<file path="src/rtl/msk_g4seq_pkg.sv">
// msk_g4seq_pkg: shared constants and the randomness-width helper for the G(4) multiplier sequencer
package msk_g4seq_pkg;
  localparam int G4SH = 2;
  localparam int FIFO_DEPTH = 2;
  function automatic int rnd_w(input int d);
    return 2 * d * (d - 1);
  endfunction
endpackage

</file>
<file path="src/rtl/msk_shares_fifo2.sv">
// msk_shares_fifo2: 2-entry share FIFO; MSK_G4SEQ_CLR_EN zeroes popped slots and blanks the head when empty
module msk_shares_fifo2
  import msk_g4seq_pkg::*;
#(
  parameter int W = 4
) (
  input  logic         clk,
  input  logic         rst,
  input  logic         i_push,
  input  logic [W-1:0] i_din,
  input  logic         i_pop,
  output logic [W-1:0] o_dout,
  output logic [1:0]   o_cnt,
  output logic         o_full,
  output logic         o_empty
);
  logic [W-1:0] r_mem [FIFO_DEPTH];
  logic         r_wp, r_rp;
  logic [1:0]   r_cnt;
  // slot storage with 1-bit wrapping pointers; count tracks simultaneous push/pop
  always_ff @(posedge clk) begin
    if (rst) begin
      r_mem <= '{default: '0};
      r_wp  <= 1'b0;
      r_rp  <= 1'b0;
      r_cnt <= 2'd0;
    end else begin
      if (i_push) r_mem[r_wp] <= i_din;
`ifdef MSK_G4SEQ_CLR_EN
      if (i_pop) r_mem[r_rp] <= '0;
`endif
      r_wp  <= r_wp ^ i_push;
      r_rp  <= r_rp ^ i_pop;
      r_cnt <= r_cnt + {1'b0, i_push} - {1'b0, i_pop};
    end
  end
  assign o_cnt   = r_cnt;
  assign o_full  = r_cnt == 2'(FIFO_DEPTH);
  assign o_empty = r_cnt == 2'd0;
`ifdef MSK_G4SEQ_CLR_EN
  assign o_dout = o_empty ? '0 : r_mem[r_rp];
`else
  assign o_dout = r_mem[r_rp];
`endif
endmodule

</file>
<file path="src/rtl/msk_g4mul_hpc3_seq.sv">
// msk_g4mul_hpc3_seq: stream sequencer around one masked HPC3 G(4) multiplier; MSK_G4SEQ_CLR_EN clears popped FIFO slots
module msk_g4mul_hpc3_seq
  import msk_g4seq_pkg::*;
#(
  parameter int d     = 2,
  parameter int RND_W = rnd_w(d)
) (
  input  logic             clk,
  input  logic             rst,
  input  logic [d-1:0]     in_a0,
  input  logic [d-1:0]     in_a1,
  input  logic [d-1:0]     in_b0,
  input  logic [d-1:0]     in_b1,
  input  logic             in_valid,
  output logic             in_ready,
  input  logic [RND_W-1:0] rnd_in,
  input  logic             rnd_valid,
  output logic             rnd_ready,
  output logic [d-1:0]     mul_a0,
  output logic [d-1:0]     mul_a1,
  output logic [d-1:0]     mul_b0,
  output logic [d-1:0]     mul_b1,
  output logic [d-1:0]     mul_ap0,
  output logic [d-1:0]     mul_ap1,
  output logic [RND_W-1:0] mul_rnd,
  input  logic [d-1:0]     mul_o0,
  input  logic [d-1:0]     mul_o1,
  output logic [d-1:0]     out0,
  output logic [d-1:0]     out1,
  output logic             out_valid,
  input  logic             out_ready
);
  logic               r_op_v, r_infl;
  logic [d-1:0]       r_a0, r_a1, r_b0, r_b1, r_ap0, r_ap1;
  logic               w_issue, w_pop, w_full, w_empty;
  logic [1:0]         w_cnt;
  logic [G4SH*d-1:0]  w_dout;
  // issue only when the product will still find a free FIFO slot next cycle
  assign w_pop     = out_valid & out_ready;
  assign w_issue   = !rst && r_op_v && rnd_valid &&
                     ({1'b0, w_cnt} + {2'b0, r_infl} - {2'b0, w_pop} < 3'd2);
  assign in_ready  = !rst && (!r_op_v || w_issue);
  assign rnd_ready = w_issue;
  assign mul_a0    = w_issue ? r_a0 : '0;
  assign mul_a1    = w_issue ? r_a1 : '0;
  assign mul_b0    = w_issue ? r_b0 : '0;
  assign mul_b1    = w_issue ? r_b1 : '0;
  assign mul_rnd   = w_issue ? rnd_in : '0;
  assign mul_ap0   = r_ap0;
  assign mul_ap1   = r_ap1;
  assign out_valid = !w_empty;
  assign out0      = w_dout[d-1:0];
  assign out1      = w_dout[G4SH*d-1:d];
  // operand holding register, delayed-a copy for the multiplier, in-flight flag
  always_ff @(posedge clk) begin
    if (rst) begin
      r_op_v <= 1'b0;
      r_infl <= 1'b0;
      r_a0   <= '0;
      r_a1   <= '0;
      r_b0   <= '0;
      r_b1   <= '0;
      r_ap0  <= '0;
      r_ap1  <= '0;
    end else begin
      r_infl <= w_issue;
      r_ap0  <= mul_a0;
      r_ap1  <= mul_a1;
      if (in_valid && in_ready) begin
        r_op_v <= 1'b1;
        r_a0   <= in_a0;
        r_a1   <= in_a1;
        r_b0   <= in_b0;
        r_b1   <= in_b1;
      end else if (w_issue) begin
        r_op_v <= 1'b0;
      end
    end
  end
  msk_shares_fifo2 #(.W(G4SH*d)) u_fifo (
    .clk    (clk),
    .rst    (rst),
    .i_push (r_infl),
    .i_din  ({mul_o1, mul_o0}),
    .i_pop  (w_pop),
    .o_dout (w_dout),
    .o_cnt  (w_cnt),
    .o_full (w_full),
    .o_empty(w_empty)
  );
  // the issue rule keeps a landing product from ever meeting a full FIFO
  assert property (@(posedge clk) disable iff (rst) !(r_infl && w_full));
endmodule

</file>
<file path="config.mk">
export PLATFORM = ihp-sg13g2
export DESIGN_NAME = msk_g4mul_hpc3_seq
export DESIGN_NICKNAME = d
export VERILOG_FILES = /design/src/rtl/msk_g4seq_pkg.sv /design/src/rtl/msk_shares_fifo2.sv /design/src/rtl/msk_g4mul_hpc3_seq.sv
export SDC_FILE = /design/constraint.sdc
export NUM_CORES = 1
export LEC_CHECK = 0
export BUFFER_PORTS_ARGS = -buffer_cell sg13g2_buf_2
export CAP_MARGIN = 20
export CORE_UTILIZATION = 58
export CTS_BUF_LIST = sg13g2_buf_8
export DETAILED_ROUTE_END_ITERATION = 8
export GPL_TIMING_DRIVEN = 0
export HOLD_SLACK_MARGIN = 0.1
export PLACE_DENSITY_LB_ADDON = 0.05
export SYNTH_ARGS = -nofsm -noshare
export SYNTH_HDL_FRONTEND = slang
export SYNTH_HIERARCHICAL = 1
export SYNTH_SLANG_ARGS = --single-unit
</file>
<file path="constraint.sdc">
create_clock -name clk -period 2.4 [get_ports clk]
set_input_delay 0 -clock clk [delete_from_list [all_inputs] [get_ports clk]]
set_output_delay 0 -clock clk [all_outputs]
set_load 0.05 [all_outputs]
</file>
## Word level (Yosys, flattened, before mapping)

Cells that the tools add are included.
W data, S select, Z words.

| storage, ports and cells | value |
|---|---|
| input port bits | 21 |
| output and inout port bits | 23 |
| bits in registers | 26 |
| logic and storage cells | 51 |

| operators by class | value |
|---|---|
| bitwise logic cells | 5 |
| add/subtract/negate cells | 4 |
| $lt $le $gt $ge | 4 |
| reduce and logical (&&, ||, !) cells | 12 |
| mux-type cells | 13 |

Operator list:

| cell | count |
|---|---|
| $mux W4 | 5 |
| $bwmux W8 | 1 |
| $mux W2 | 4 |
| $logic_and A1 B1 Y1 | 6 |
| $demux W4 S1 | 1 |
| $ge A2 B2 Y1 const B | 2 |
| $not A1 Y2 | 2 |
| $add A2 B1 Y3 | 1 |
| $logic_not A1 Y1 | 3 |
| $lt A3 B2 Y1 const B | 1 |
| $sub A3 B1 Y3 | 1 |
| $add A2 B1 Y2 | 1 |
| $logic_not A2 Y1 | 1 |
| $lt A2 B1 Y1 const B | 1 |
| $mux W1 | 2 |
| $reduce_bool A2 Y1 | 1 |
| $sub A2 B1 Y2 | 1 |
| $xor A1 B1 Y1 | 2 |
| $and A1 B1 Y1 | 1 |
| $logic_or A1 B1 Y1 | 1 |

## Depth between registers and ports, before layout

Gate-level depths: netlist of run 1.

| depth | value |
|---|---|
| depth after elaboration | 10 |
| gate-level depth with buffers | 7 |
| gate-level depth less buffers | 6 |

## By module

The synthesis of run 1 kept the hierarchy.

Modules (own cells, without submodules):

| module | instances | sequential area each (um^2) | area an instance (um^2) | cells each |
|---|---|---|---|---|
| msk_g4mul_hpc3_seq | 1 | 685.8 | 1371.6 | 79 |
| msk_shares_fifo2 | 1 | 587.9 | 1128.5 | 61 |

## Worst setup path after synthesis of run 1

Ideal clock, no wire load.

| timing path | value |
|---|---|
| path kind | register to output |
| from | register u_fifo.r_cnt[0], in the netlist u_fifo/o_cnt[0] |
| to | output port mul_a0[0] |
| stages on the path, launching flop included | 8 |
| buffers on the path | 1 |
| arrival time | 1.232 ns |
| setup slack | 1.168 ns |
| required time | 2.400 ns |
| cell sequence | dfrbpq_1 > nor2_1 > nand2b_2 > inv_2 > o21ai_1 > nor4_2 > buf_8 > and2_1 |

| on the way | value |
|---|---|
| longest elaborated chain between the ends | 7 |
| elaborated cells on any way between the ends | 8 |
| classes of those cells | add/sub (2); order compare (1); mux (1); bitwise (1); reduce/logical (3) |

RTL lines:

| element | RTL line | text |
|---|---|---|
| start, declared | msk_shares_fifo2.sv:19 | `logic [1:0] r_cnt;` |
| start signal, assigned | msk_shares_fifo2.sv:34 | `r_cnt <= r_cnt + {1'b0, i_push} - {1'b0, i_pop};` |
| $logic_not A2 Y1 | msk_shares_fifo2.sv:39 | `assign o_empty = r_cnt == 2'd0;` |
| net w_empty | msk_g4mul_hpc3_seq.sv:35 | `logic w_issue, w_pop, w_full, w_empty;` |
| $logic_not A1 Y1 | msk_g4mul_hpc3_seq.sv:51 | `assign out_valid = !w_empty;` |
| $and A1 B1 Y1 | msk_g4mul_hpc3_seq.sv:39 | `assign w_pop = out_valid & out_ready;` |
| net w_pop | msk_g4mul_hpc3_seq.sv:35 |  |
| $sub A3 B1 Y3 | msk_g4mul_hpc3_seq.sv:41 | `({1'b0, w_cnt} + {2'b0, r_infl} - {2'b0, w_pop} < 3'd2);` |
| $lt A3 B2 Y1 | msk_g4mul_hpc3_seq.sv:41 |  |
| $logic_and A1 B1 Y1 | msk_g4mul_hpc3_seq.sv:40 | `assign w_issue = !rst && r_op_v && rnd_valid &&` |
| net rnd_ready | msk_g4mul_hpc3_seq.sv:18 | `output logic rnd_ready,` |
| $mux W2 | msk_g4mul_hpc3_seq.sv:44 | `assign mul_a0 = w_issue ? r_a0 : '0;` |
| end, declared | msk_g4mul_hpc3_seq.sv:19 | `output logic [d-1:0] mul_a0,` |

The timed path passes the listed nets, and every way through them passes these cells.

## Worst setup path in the final report of run 1

| timing path | value |
|---|---|
| from | register u_fifo.r_cnt[0], in the netlist u_fifo/o_cnt[0] |
| to | output port mul_rnd[1] |

| on the way | value |
|---|---|
| longest elaborated chain between the ends | 7 |
| elaborated cells on any way between the ends | 8 |
| classes of those cells | add/sub (2); order compare (1); mux (1); bitwise (1); reduce/logical (3) |

RTL lines:

| element | RTL line | text |
|---|---|---|
| $logic_not A2 Y1 | msk_shares_fifo2.sv:39 |  |
| net w_empty | msk_g4mul_hpc3_seq.sv:35 |  |
| $logic_not A1 Y1 | msk_g4mul_hpc3_seq.sv:51 |  |
| $and A1 B1 Y1 | msk_g4mul_hpc3_seq.sv:39 |  |
| net w_pop | msk_g4mul_hpc3_seq.sv:35 |  |
| $sub A3 B1 Y3 | msk_g4mul_hpc3_seq.sv:41 |  |
| $lt A3 B2 Y1 | msk_g4mul_hpc3_seq.sv:41 |  |
| $logic_and A1 B1 Y1 | msk_g4mul_hpc3_seq.sv:40 |  |
| $mux W4 | msk_g4mul_hpc3_seq.sv:48 | `assign mul_rnd = w_issue ? rnd_in : '0;` |
| end, declared | msk_g4mul_hpc3_seq.sv:25 | `output logic [RND_W-1:0] mul_rnd,` |

The timed path passes the listed nets, and every way through them passes these cells.

==> flow_metrics.py, run 1 <==
metrics = {
    "power": {
        "switching_share_pct": 22.0,
        "p_switching_uw": 261,
        "p_leak_nw": 61.0,
        "p_per_area_nw_per_um2": 356,
        "ir_drop_uv": 3440,
        "pwr-share-seq_pct": 56.9,
        "p_clk_share_pct": 21.9,
        "combPwrFrac_pct": 21.2,
        "p_int_uw": 925,
    },
    "critical_path": {
        "crit_path_start_kind": "flip-flop",
        "end_kind": "output port",
        "crit_type": "flip-flop to output port",
        "cp.arrival_ns": 1.79,
        "crit_required_ns": 2.40,
        "reg2reg_depth": 6,
        "worstPathMaxFanout": 8,
    },
    "placement": {
        "gp_congestion": 0.486,
        "postPlaceCellArea_um2": 3090,
        "place_ws_ns": 0.790,
        "dpl.hpwl_um": 3540,
        "io_buffers": 43,
        "dp.cells": 211,
    },
    "floorplan": {
        "ios": 44,
        "die_h_um": 101,
        "core_region_area_um2": 3920,
        "die_area_um2": 10100,
        "initial_core_util_pct": 63.6,
        "tap_cells": 0,
        "core.rowCount": 16,
        "die_w_um": 101,
    },
    "timing": {
        "fmax_mhz": 558,
        "min_period_ns": 1.79,
        "maxSlewHeadroom_pct": 84.0,
        "tightest_slew_ns": 0.402,
        "hold_viol_final": 0,
        "rsz0062_at_grt": "false",
        "slew_violations": 0,
        "setup_viol": 0,
        "drv_fanout": 0,
        "fin_skew_ns": 0.00302,
        "finalCritPeriodShare_pct": 74.7,
        "fin_tns_setup_ns": 0,
        "fin_ws_ns": 0.607,
    },
    "run": {
        "maxCapViolations": 0,
    },
    "global_route": {
        "grt_pass1_vias": 1200,
        "grt_pass1_wl_um": 7160,
        "antenna_found_initial": 0,
        "track_usage_pct": 6.65,
        "grt_max_degree": 9,
        "grt.overflow.total": 0,
    },
    "cells_and_area": {
        "stdcell_area_um2": 3330,
        "nets": 246,
        "area_growth_syn_to_layout_pct": 33.9,
        "fillerInstances": 153,
        "antenna_cells": 0,
        "drive_gt1_share_pct": 27.1,
        "final-instance-count-excl-fill": 225,
        "final_core_util_pct": 85.1,
    },
    "route": {
        "vias": 1132,
        "first_iter_violations": 53,
        "post-route-drc-count": 0,
        "ant_nets": 0,
        "first_pass_iters": 4,
        "via_per_inst": 5.03,
        "wl_per_cell_um": 20.3,
        "wl_um": 4580,
    },
    "clock_tree": {
        "cts_tree": "done",
        "cts.root.buffer_cell": "buf_8",
        "cts-buffers-inserted": 5,
        "cts_sinks": 26,
        "ctsHtreeMaxLevel": 2,
        "cts_buffer_depth": 2,
        "clk_pin_slew_ns": 0.03,
        "clk_latency_ns": 0.14,
        "cts-resized-gates": 0,
    },
    "yosys": {
        "postSynthCellCount": 139,
        "syn-cell-area_um2": 2490,
        "avgSynthCellArea_um2": 17.9,
        "ys_warn_count": 4,
    },
    "status": {
        "run_status": "completed",
    },
    "hold_path": {
        "hp-class": "input port to flip-flop",
        "worstHoldPathCells": 3,
    },
}
[sequential cells by signal (all words and copies together) (netlist names)]
register / cells
u_fifo/r_mem: 8
mul_ap0: 2
r_op_v: 1
r_a1: 2
mul_ap1: 2
r_b0: 2
u_fifo/r_rp: 1
r_b1: 2
u_fifo/o_cnt: 2
r_a0: 2
r_infl: 1
u_fifo/r_wp: 1
[power by group through the flow]
stage / Combinational [mW] / Clock (mW) / Sequential [mW]
finish: 0.251 / 0.260 / 0.675
global route: 0.269 / 0.282 / 0.679
CTS: 0.251 / 0.266 / 0.674
detailed placement: 0.242 / 0 / 0.679
global placement: 0.231 / 0 / 0.677
floorplan: 0.187 / 0 / 0.673
[layout make-up]
type / count / area (um2) / area share (%)
clock buffer: 5 / 118 / 3.54
tie: 26 / 189 / 5.66
inverter: 4 / 23.6 / 0.707
multi-input combinational: 101 / 1080 / 32.4
buffer: 6 / 99.8 / 2.99
clock inverter: 2 / 10.9 / 0.326
timing repair buffer: 55 / 541 / 16.2
sequential: 26 / 1270 / 38.2
[stage by stage]
stage / hold slack [ns] / power [mW]
floorplan: 0.0527 / 0.861
global placement: 0.170 / 0.908
detailed placement: 0.182 / 0.922
CTS: 0.111 / 1.19
global route: 0.113 / 1.23
finish: 0.116 / 1.19
[placed cells by master (no fill, tap or decap), drive strengths merged]
master and n:
dfrbpq 26, o21ai 4, tiehi 26, nand3 4
nand2 14, a21o 1, nor2b 20, inv 6
nor4 2, or3 1, a21oi 12, mux2 13
nor3 1, dlygate4sd3 7, xnor2 2, a22oi 2
nand2b 3, and2 16, xor2 1, buf 59
nor2 5
[per-layer routing]
metal,routed length (um),global-route usage (%),up-vias
Metal1,-,-,625
Metal2,2590,18.0,487
Metal3,1910,9.64,20
Metal4,78,0,0
Metal5,0,0,-
[what timing repair did]
action,CTS,global route
hold buffers,7,0
endpoints found under the hold margin,11,0
setup buffers,0,0
[critical path, cell delays in order, from the launching register on]
cell and delay [ns]:
dfrbpq_1 0.27, nor2_1 0.09, nand2b_2 0.13, inv_2 0.08, o21ai_1 0.13, nor4_2 0.34, buf_8 0.17, buf_1 0.15
and2_1 0.13, buf_2 0.15
[final timing paths]
check | start | endpoint | slack (ns)
setup / recovery | u_fifo/o_cnt[0]$_SDFF_PP0_ | mul_rnd[1] | 0.61
setup reg to reg | u_fifo/o_cnt[0]$_SDFF_PP0_ | mul_ap0[1]$_SDFF_PP0_ | 1.07
hold / removal | in_a0[1] | r_a0[1]$_SDFFE_PP0P_ | 0.12
hold reg to reg | r_a0[0]$_SDFFE_PP0P_ | mul_ap0[0]$_SDFF_PP0_ | 0.28
Power figures use the tool's default switching activity.
==> run 2: changes to the inputs <==
--- a/config.mk
+++ b/config.mk
@@ -5,9 +5,10 @@
 export SDC_FILE = /design/constraint.sdc
 export NUM_CORES = 1
 export LEC_CHECK = 0
+export ABC_AREA = 1
 export BUFFER_PORTS_ARGS = -buffer_cell sg13g2_buf_2
 export CAP_MARGIN = 20
-export CORE_UTILIZATION = 58
+export CORE_UTILIZATION = 48
 export CTS_BUF_LIST = sg13g2_buf_8
 export DETAILED_ROUTE_END_ITERATION = 8
 export GPL_TIMING_DRIVEN = 0
==> constraint.sdc (replaced) <==
create_clock -name clk -period 1.5 [get_ports clk]
set_input_delay 0 -clock clk [delete_from_list [all_inputs] [get_ports clk]]
set_output_delay 0 -clock clk [all_outputs]
set_load 0.05 [all_outputs]
==> run 2 against run 1 <==
Compared with the run above:
- utilization decreased by 11 points
- register-to-register slack got worse by 1.0 ns
- largest cell class unchanged
- clock-buffer cell count unchanged
- critical path depth increased by 1
- critical endpoint is now r_a1[0]$_SDFFE_PP0P_
- largest power group unchanged
==> flow_metrics.py, run 2 <==
metrics = {
    "status": {
        "run_status": "completed",
    },
    "route": {
        "wl_metal2_um": 2830,
        "ant_nets": 0,
        "first_iter_violations": 30,
        "via_per_inst": 4.72,
        "first_pass_iters": 4,
        "wl_um": 4940,
        "wl_per_cell_um": 19.2,
        "route.metal3.wl_um": 2050,
        "vias": 1219,
        "wl_metal4_um": 65,
        "post-route-drc-count": 0,
    },
    "power": {
        "p_clk_share_pct": 22.9,
        "pwr-share-seq_pct": 58.3,
        "p_leak_nw": 103,
        "p_per_area_nw_per_um2": 508,
        "switching_share_pct": 21.3,
        "ir_drop_uv": 2390,
        "p_switching_uw": 381,
        "p_int_mw": 1.41,
        "combPwrFrac_pct": 18.8,
    },
    "floorplan": {
        "core_region_area_um2": 4770,
        "initial_core_util_pct": 50.3,
        "tap_cells": 0,
        "die_area_um2": 11200,
        "die_w_um": 106,
        "core.rowCount": 18,
        "die_h_um": 106,
        "ios": 44,
    },
    "cells_and_area": {
        "final_cell_mix": "buf_2, nand2_1, tiehi",
        "ff_latch_area_um2": 1280,
        "layout_commonest_cell": "buf_2",
        "stdcell_area_um2": 3530,
        "antenna_cells": 0,
        "largest_reg_flops": 8,
        "fillerInstances": 221,
        "area_growth_syn_to_layout_pct": 47.1,
        "multiInputGateArea_um2": 953,
        "drive_gt1_share_pct": 27.5,
        "top_register": "u_fifo/r_mem",
        "nets": 279,
        "final-instance-count-excl-fill": 258,
    },
    "critical_path": {
        "worstPathMaxFanout": 8,
        "cp_cell_sequence": "nor2_2 -> nor2_2 -> buf_8 -> nor2_1 -> nor2_1 -> nand2_2 -> nand2_2 -> nand4_1 -> dlygate4sd3_1 -> nand2_1",
        "cp_slowest_cell": "dlygate4sd3_1",
        "slowest_delay_ns": 0.42,
        "crit_required_ns": 1.52,
        "crit_path_start_kind": "flip-flop",
        "cp.arrival_ns": 1.46,
        "crit_type": "flip-flop to flip-flop",
        "end_kind": "flip-flop",
    },
    "clock_tree": {
        "post-cts-setup-buffers": 0,
        "cts_buffer_depth": 2,
        "clk_pin_slew_ns": 0.03,
        "cts-buffers-inserted": 5,
        "cts.root.buffer_cell": "buf_8",
        "cts_sinks": 26,
        "cts_tree": "done",
        "clk_latency_ns": 0.14,
        "ctsHtreeMaxLevel": 2,
    },
    "timing": {
        "fmax_mhz": 697,
        "setup_viol": 0,
        "maxSlewHeadroom_pct": 93.0,
        "slew_violations": 0,
        "fin_tns_setup_ns": 0,
        "min_period_ns": 1.44,
        "fin_skew_ns": 0.00219,
        "tightest_slew_ns": 0.175,
        "finalCritPeriodShare_pct": 95.7,
        "drv_fanout": 0,
        "hold_viol_final": 0,
    },
    "global_route": {
        "grt_pass1_vias": 1303,
        "grt_pass1_wl_um": 7910,
        "grt_max_degree": 9,
        "grt.overflow.total": 0,
        "antenna_found_initial": 0,
        "track_usage_pct": 6.44,
    },
    "run": {
        "maxCapViolations": 0,
    },
    "yosys": {
        "postSynthCellCount": 162,
        "avgSynthCellArea_um2": 14.8,
        "syn-cell-area_um2": 2400,
        "ys_warn_count": 4,
    },
    "placement": {
        "postPlaceCellArea_um2": 3020,
        "gp_congestion": 0.489,
        "io_buffers": 42,
        "dp.cells": 237,
        "dpl.hpwl_um": 3670,
    },
    "hold_path": {
        "hp-class": "input port to flip-flop",
    },
}
## run 2: layout make-up
cell class              instances  share of cell area (%)
repair buffers                 65                    22.6
inverters                      24                    4.06
flip-flops and latches         26                    36.2
plain buffers                   5                    1.18
tie cells                      26                    5.34
multi-input cells             105                    27.0
clock buffers                   5                    3.34
clock inverters                 2                   0.308
## run 2: power by group through the flow
stage	registers (mW)	logic, mW	clock network, mW
2_1_floorplan	1.04	0.205	0
3_3_place_gp	1.05	0.267	0
3_5_place_dp	1.05	0.284	0
4_1_cts	1.04	0.316	0.426
5_1_grt	1.05	0.371	0.448
6_report	1.04	0.337	0.411
## run 2: path summary, 6_finish.rpt
kind | startpoint | end | slack [ns] | cells after the start
worst min register to register | r_a0[0]$_SDFFE_PP0P_ | mul_ap0[0]$_SDFF_PP0_ | 0.28 | 1
worst max-delay path | u_fifo/o_cnt[0]$_SDFF_PP0_ | r_a1[0]$_SDFFE_PP0P_ | 0.06 | 10
worst min-delay path | in_valid | r_a0[0]$_SDFFE_PP0P_ | 0.09 | 3
worst max register to register | u_fifo/o_cnt[0]$_SDFF_PP0_ | r_a1[0]$_SDFFE_PP0P_ | 0.06 | 10
## run 2: timing repair
action,in CTS,in global routing
gates cloned,0,0
hold endpoints to repair,18,0
setup endpoints to repair,8,11
hold buffers,15,0
resized for setup,11,18
## run 2: stage by stage
step                      hold slack (ns)  setup WS, ns  power, mW  utilization (%)
after global placement              0.176         0.276       1.31             62.0
final                              0.0854        0.0647       1.79             74.0
after CTS                           0.101       -0.0211       1.78             72.1
after detailed placement            0.182       -0.0728       1.33             63.4
after global routing                0.109       -0.0237       1.87             74.0
after floorplan                    0.0587         0.300       1.25                -
## run 2: metal layers
metal	GRT usage (%)	up-vias	share of wire, %
Metal1	-	696	-
Metal5	0	-	0
Metal2	16.5	506	57
Metal4	0	0	1.3
Metal3	10.0	17	42
## run 2: critical path: cells and delay by family, from the launching register on
kind / cells / cell delay (ns)
buf+inv: 2 / 0.52
flops: 1 / 0.22
simple gates: 8 / 0.56
==> run 3: changes to the inputs <==
--- a/config.mk
+++ b/config.mk
@@ -8,7 +8,7 @@
 export ABC_AREA = 1
 export BUFFER_PORTS_ARGS = -buffer_cell sg13g2_buf_2
 export CAP_MARGIN = 20
-export CORE_UTILIZATION = 48
+export CORE_UTILIZATION = 47
 export CTS_BUF_LIST = sg13g2_buf_8
 export DETAILED_ROUTE_END_ITERATION = 8
 export GPL_TIMING_DRIVEN = 0
@@ -16,5 +16,4 @@
 export PLACE_DENSITY_LB_ADDON = 0.05
 export SYNTH_ARGS = -nofsm -noshare
 export SYNTH_HDL_FRONTEND = slang
-export SYNTH_HIERARCHICAL = 1
 export SYNTH_SLANG_ARGS = --single-unit
==> run 3 against run 2 <==
Compared with the run above:
- register-to-register slack improved by 0.15 ns
- first-iteration DRC count rose by 53%
- combinational power decreased by 56%
- synthesized cell count down 12%
- via count is 5.0% lower
- sequential share of layout area rose by 3.0 points
- final cell count is 7.0% lower
==> flow_metrics.py, run 3 <==
metrics = {
    "critical_path": {
        "cp.arrival_ns": 1.38,
        "crit_family": "buffers and inverters",
        "cpMostUsedCell": "buf_2",
        "slowest_delay_ns": 0.18,
        "worstPathMaxFanout": 8,
        "cp_cell_sequence": "inv_1 -> nand3_1 -> nand2_1 -> nand2_2 -> nand3_1 -> buf_2 -> buf_2 -> buf_2 -> buf_2 -> nor2_1 -> buf_4",
        "path_buf_inv": 6,
        "crit_type": "flip-flop to output port",
        "crit_required_ns": 1.50,
        "cp_slowest_cell": "dfrbpq_1",
        "end_kind": "output port",
        "crit_path_start_kind": "flip-flop",
    },
    "clock_tree": {
        "cts_tree": "done",
        "post-cts-setup-buffers": 0,
        "clk_latency_ns": 0.14,
        "cts.root.buffer_cell": "buf_8",
        "clk_pin_slew_ns": 0.03,
        "cts_sinks": 26,
        "ctsHtreeMaxLevel": 2,
        "cts_buffer_depth": 2,
        "cts-buffers-inserted": 5,
    },
    "cells_and_area": {
        "final-instance-count-excl-fill": 240,
        "fillerInstances": 201,
        "drive_gt1_share_pct": 22.5,
        "area_growth_syn_to_layout_pct": 44.6,
        "top_register": "u_fifo.r_mem",
        "multiInputGateArea_um2": 813,
        "antenna_cells": 0,
        "largest_reg_flops": 8,
        "final_cell_mix": "buf_2, dfrbpq_1, tiehi",
        "ff_latch_area_um2": 1270,
        "layout_commonest_cell": "buf_2",
        "nets": 261,
    },
    "timing": {
        "fmax_mhz": 727,
        "maxSlewHeadroom_pct": 87.2,
        "min_period_ns": 1.38,
        "slew_violations": 0,
        "hold_viol_final": 0,
        "fin_tns_setup_ns": 0,
        "whs_ns": 0.108,
        "finalCritPeriodShare_pct": 91.7,
        "drv_fanout": 0,
        "tightest_slew_ns": 0.322,
        "rsz0062_at_grt": "false",
        "fin_skew_ns": 0.00299,
        "setup_viol": 0,
    },
    "floorplan": {
        "die_area_um2": 10800,
        "initial_core_util_pct": 51.0,
        "tap_cells": 0,
        "die_w_um": 104,
        "core_region_area_um2": 4410,
        "core.rowCount": 17,
        "ios": 44,
        "die_h_um": 104,
    },
    "yosys": {
        "ys.flop_type": "dfrbpq_1",
        "ys_types": 18,
        "ys_ff_latch": 26,
        "ys_warn_count": 1,
        "avgSynthCellArea_um2": 15.7,
        "syn-cell-area_um2": 2250,
        "synthMostInstantiatedCell": "dfrbpq_1",
        "synth.top_cells.by_area": "dfrbpq_1, nor2_1, nand2_1, a21oi_1, inv_1",
        "ys_top_cells_by_count": "dfrbpq_1, nor2_1, nand2_1, inv_1, a21oi_1",
        "yosysTopAreaCell": "dfrbpq_1",
        "seq_area_frac_synth_pct": 56.7,
        "postSynthCellCount": 143,
        "yosys.area.top_type_share_pct": 56.7,
    },
    "global_route": {
        "grt_pass1_vias": 1201,
        "grt.overflow.total": 0,
        "antenna_found_initial": 0,
        "grt_max_degree": 9,
        "grt_pass1_wl_um": 7310,
        "track_usage_pct": 6.28,
    },
    "route": {
        "first_iter_violations": 46,
        "via_per_inst": 4.83,
        "ant_nets": 0,
        "post-route-drc-count": 0,
        "wl_per_cell_um": 19.2,
        "first_pass_iters": 4,
        "wl_um": 4610,
        "vias": 1158,
    },
    "hold_path": {
        "hp-class": "input port to flip-flop",
    },
    "status": {
        "run_status": "completed",
    },
    "placement": {
        "dp.cells": 218,
        "io_buffers": 42,
        "gp_congestion": 0.502,
        "dpl.hpwl_um": 3530,
    },
    "power": {
        "p_per_area_nw_per_um2": 473,
        "total_power_mw": 1.54,
        "p_leak_nw": 94.2,
        "ir_drop_uv": 3570,
    },
    "run": {
        "maxCapViolations": 0,
    },
}
run 3: cell count changes in the layout (fill, tap and decap cells not counted), moves of 4 or more:
cell,before,now
nand2_1,28,20
buf_8,12,5
inv_2,4,0
buf_2,38,46
nor2_2,4,0
nor2b_2,5,0
run 3: stage by stage:
step	utilization (%)	setup slack, ns	area, um2
final	73.7	0.124	3250
after global routing	73.7	0.00471	3250
after CTS	73.5	0.0389	3240
after detailed placement	65.0	0.206	2870
after global placement	63.7	0.461	2810
after floorplan	-	0.451	2430
run 3: metal layers:
metal | wire length (um) | GRT usage [%] | part of all wire, %
Metal2 | 2440 | 15.4 | 53
Metal5 | 0 | 0 | 0
Metal3 | 2100 | 10.3 | 46
Metal4 | 68 | 0 | 1.5
run 3: worst min-delay path: cells and delay by family:
family,cells,cell delay (ns)
and+or+nand+nor,2,0.07
xor gates and xnor gates,1,0.07
buffers and inverters,1,0.07
run 3: final timing paths:
check	to	cells after the start	start	slack [ns]
max	mul_b1[0]	11	u_fifo.o_cnt[0]$_SDFF_PP0_	0.12
min	u_fifo.r_rp$_SDFF_PP0_	4	out_ready	0.11
max reg2reg	r_a0[0]$_SDFFE_PP0P_	11	u_fifo.o_cnt[0]$_SDFF_PP0_	0.21
min reg2reg	mul_ap1[0]$_SDFF_PP0_	2	r_a1[0]$_SDFFE_PP0P_	0.29
run 3: cell type report:
cell class | count | area share, %
flip-flops and latches | 26 | 39.2
multi-input cells | 91 | 25.0
repair buffers | 65 | 21.3
tie cells | 26 | 5.80
clock buffers | 5 | 3.63
inverters | 18 | 3.01
plain buffers | 7 | 1.73
clock inverters | 2 | 0.335
run 3: power by group:
| group | switching [mW] | internal [mW] |
|---|---|---|
| clock network | 0.163 | 0.250 |
| logic | 0.0824 | 0.0649 |
| registers | 0.00760 | 0.971 |
run 3: logic make-up (layout without fill, tap and decap cells):
group	after synthesis	after routing	synth area share (%)
multiplexers	4	4	3.23
AO/OA/AOI/OAI	21	21	8.47
buffers and inverters	25	97	6.86
AND/OR/NAND/NOR	65	65	23.8
flip-flops	26	26	56.7
other	1	26	0.323
XOR/XNOR	1	1	0.646
run 3: repair_timing:
item,CTS,global route
hold endpoints to repair,16,0
endpoints found under the setup margin,0,7
gates resized for setup,0,3
hold buffers,15,0
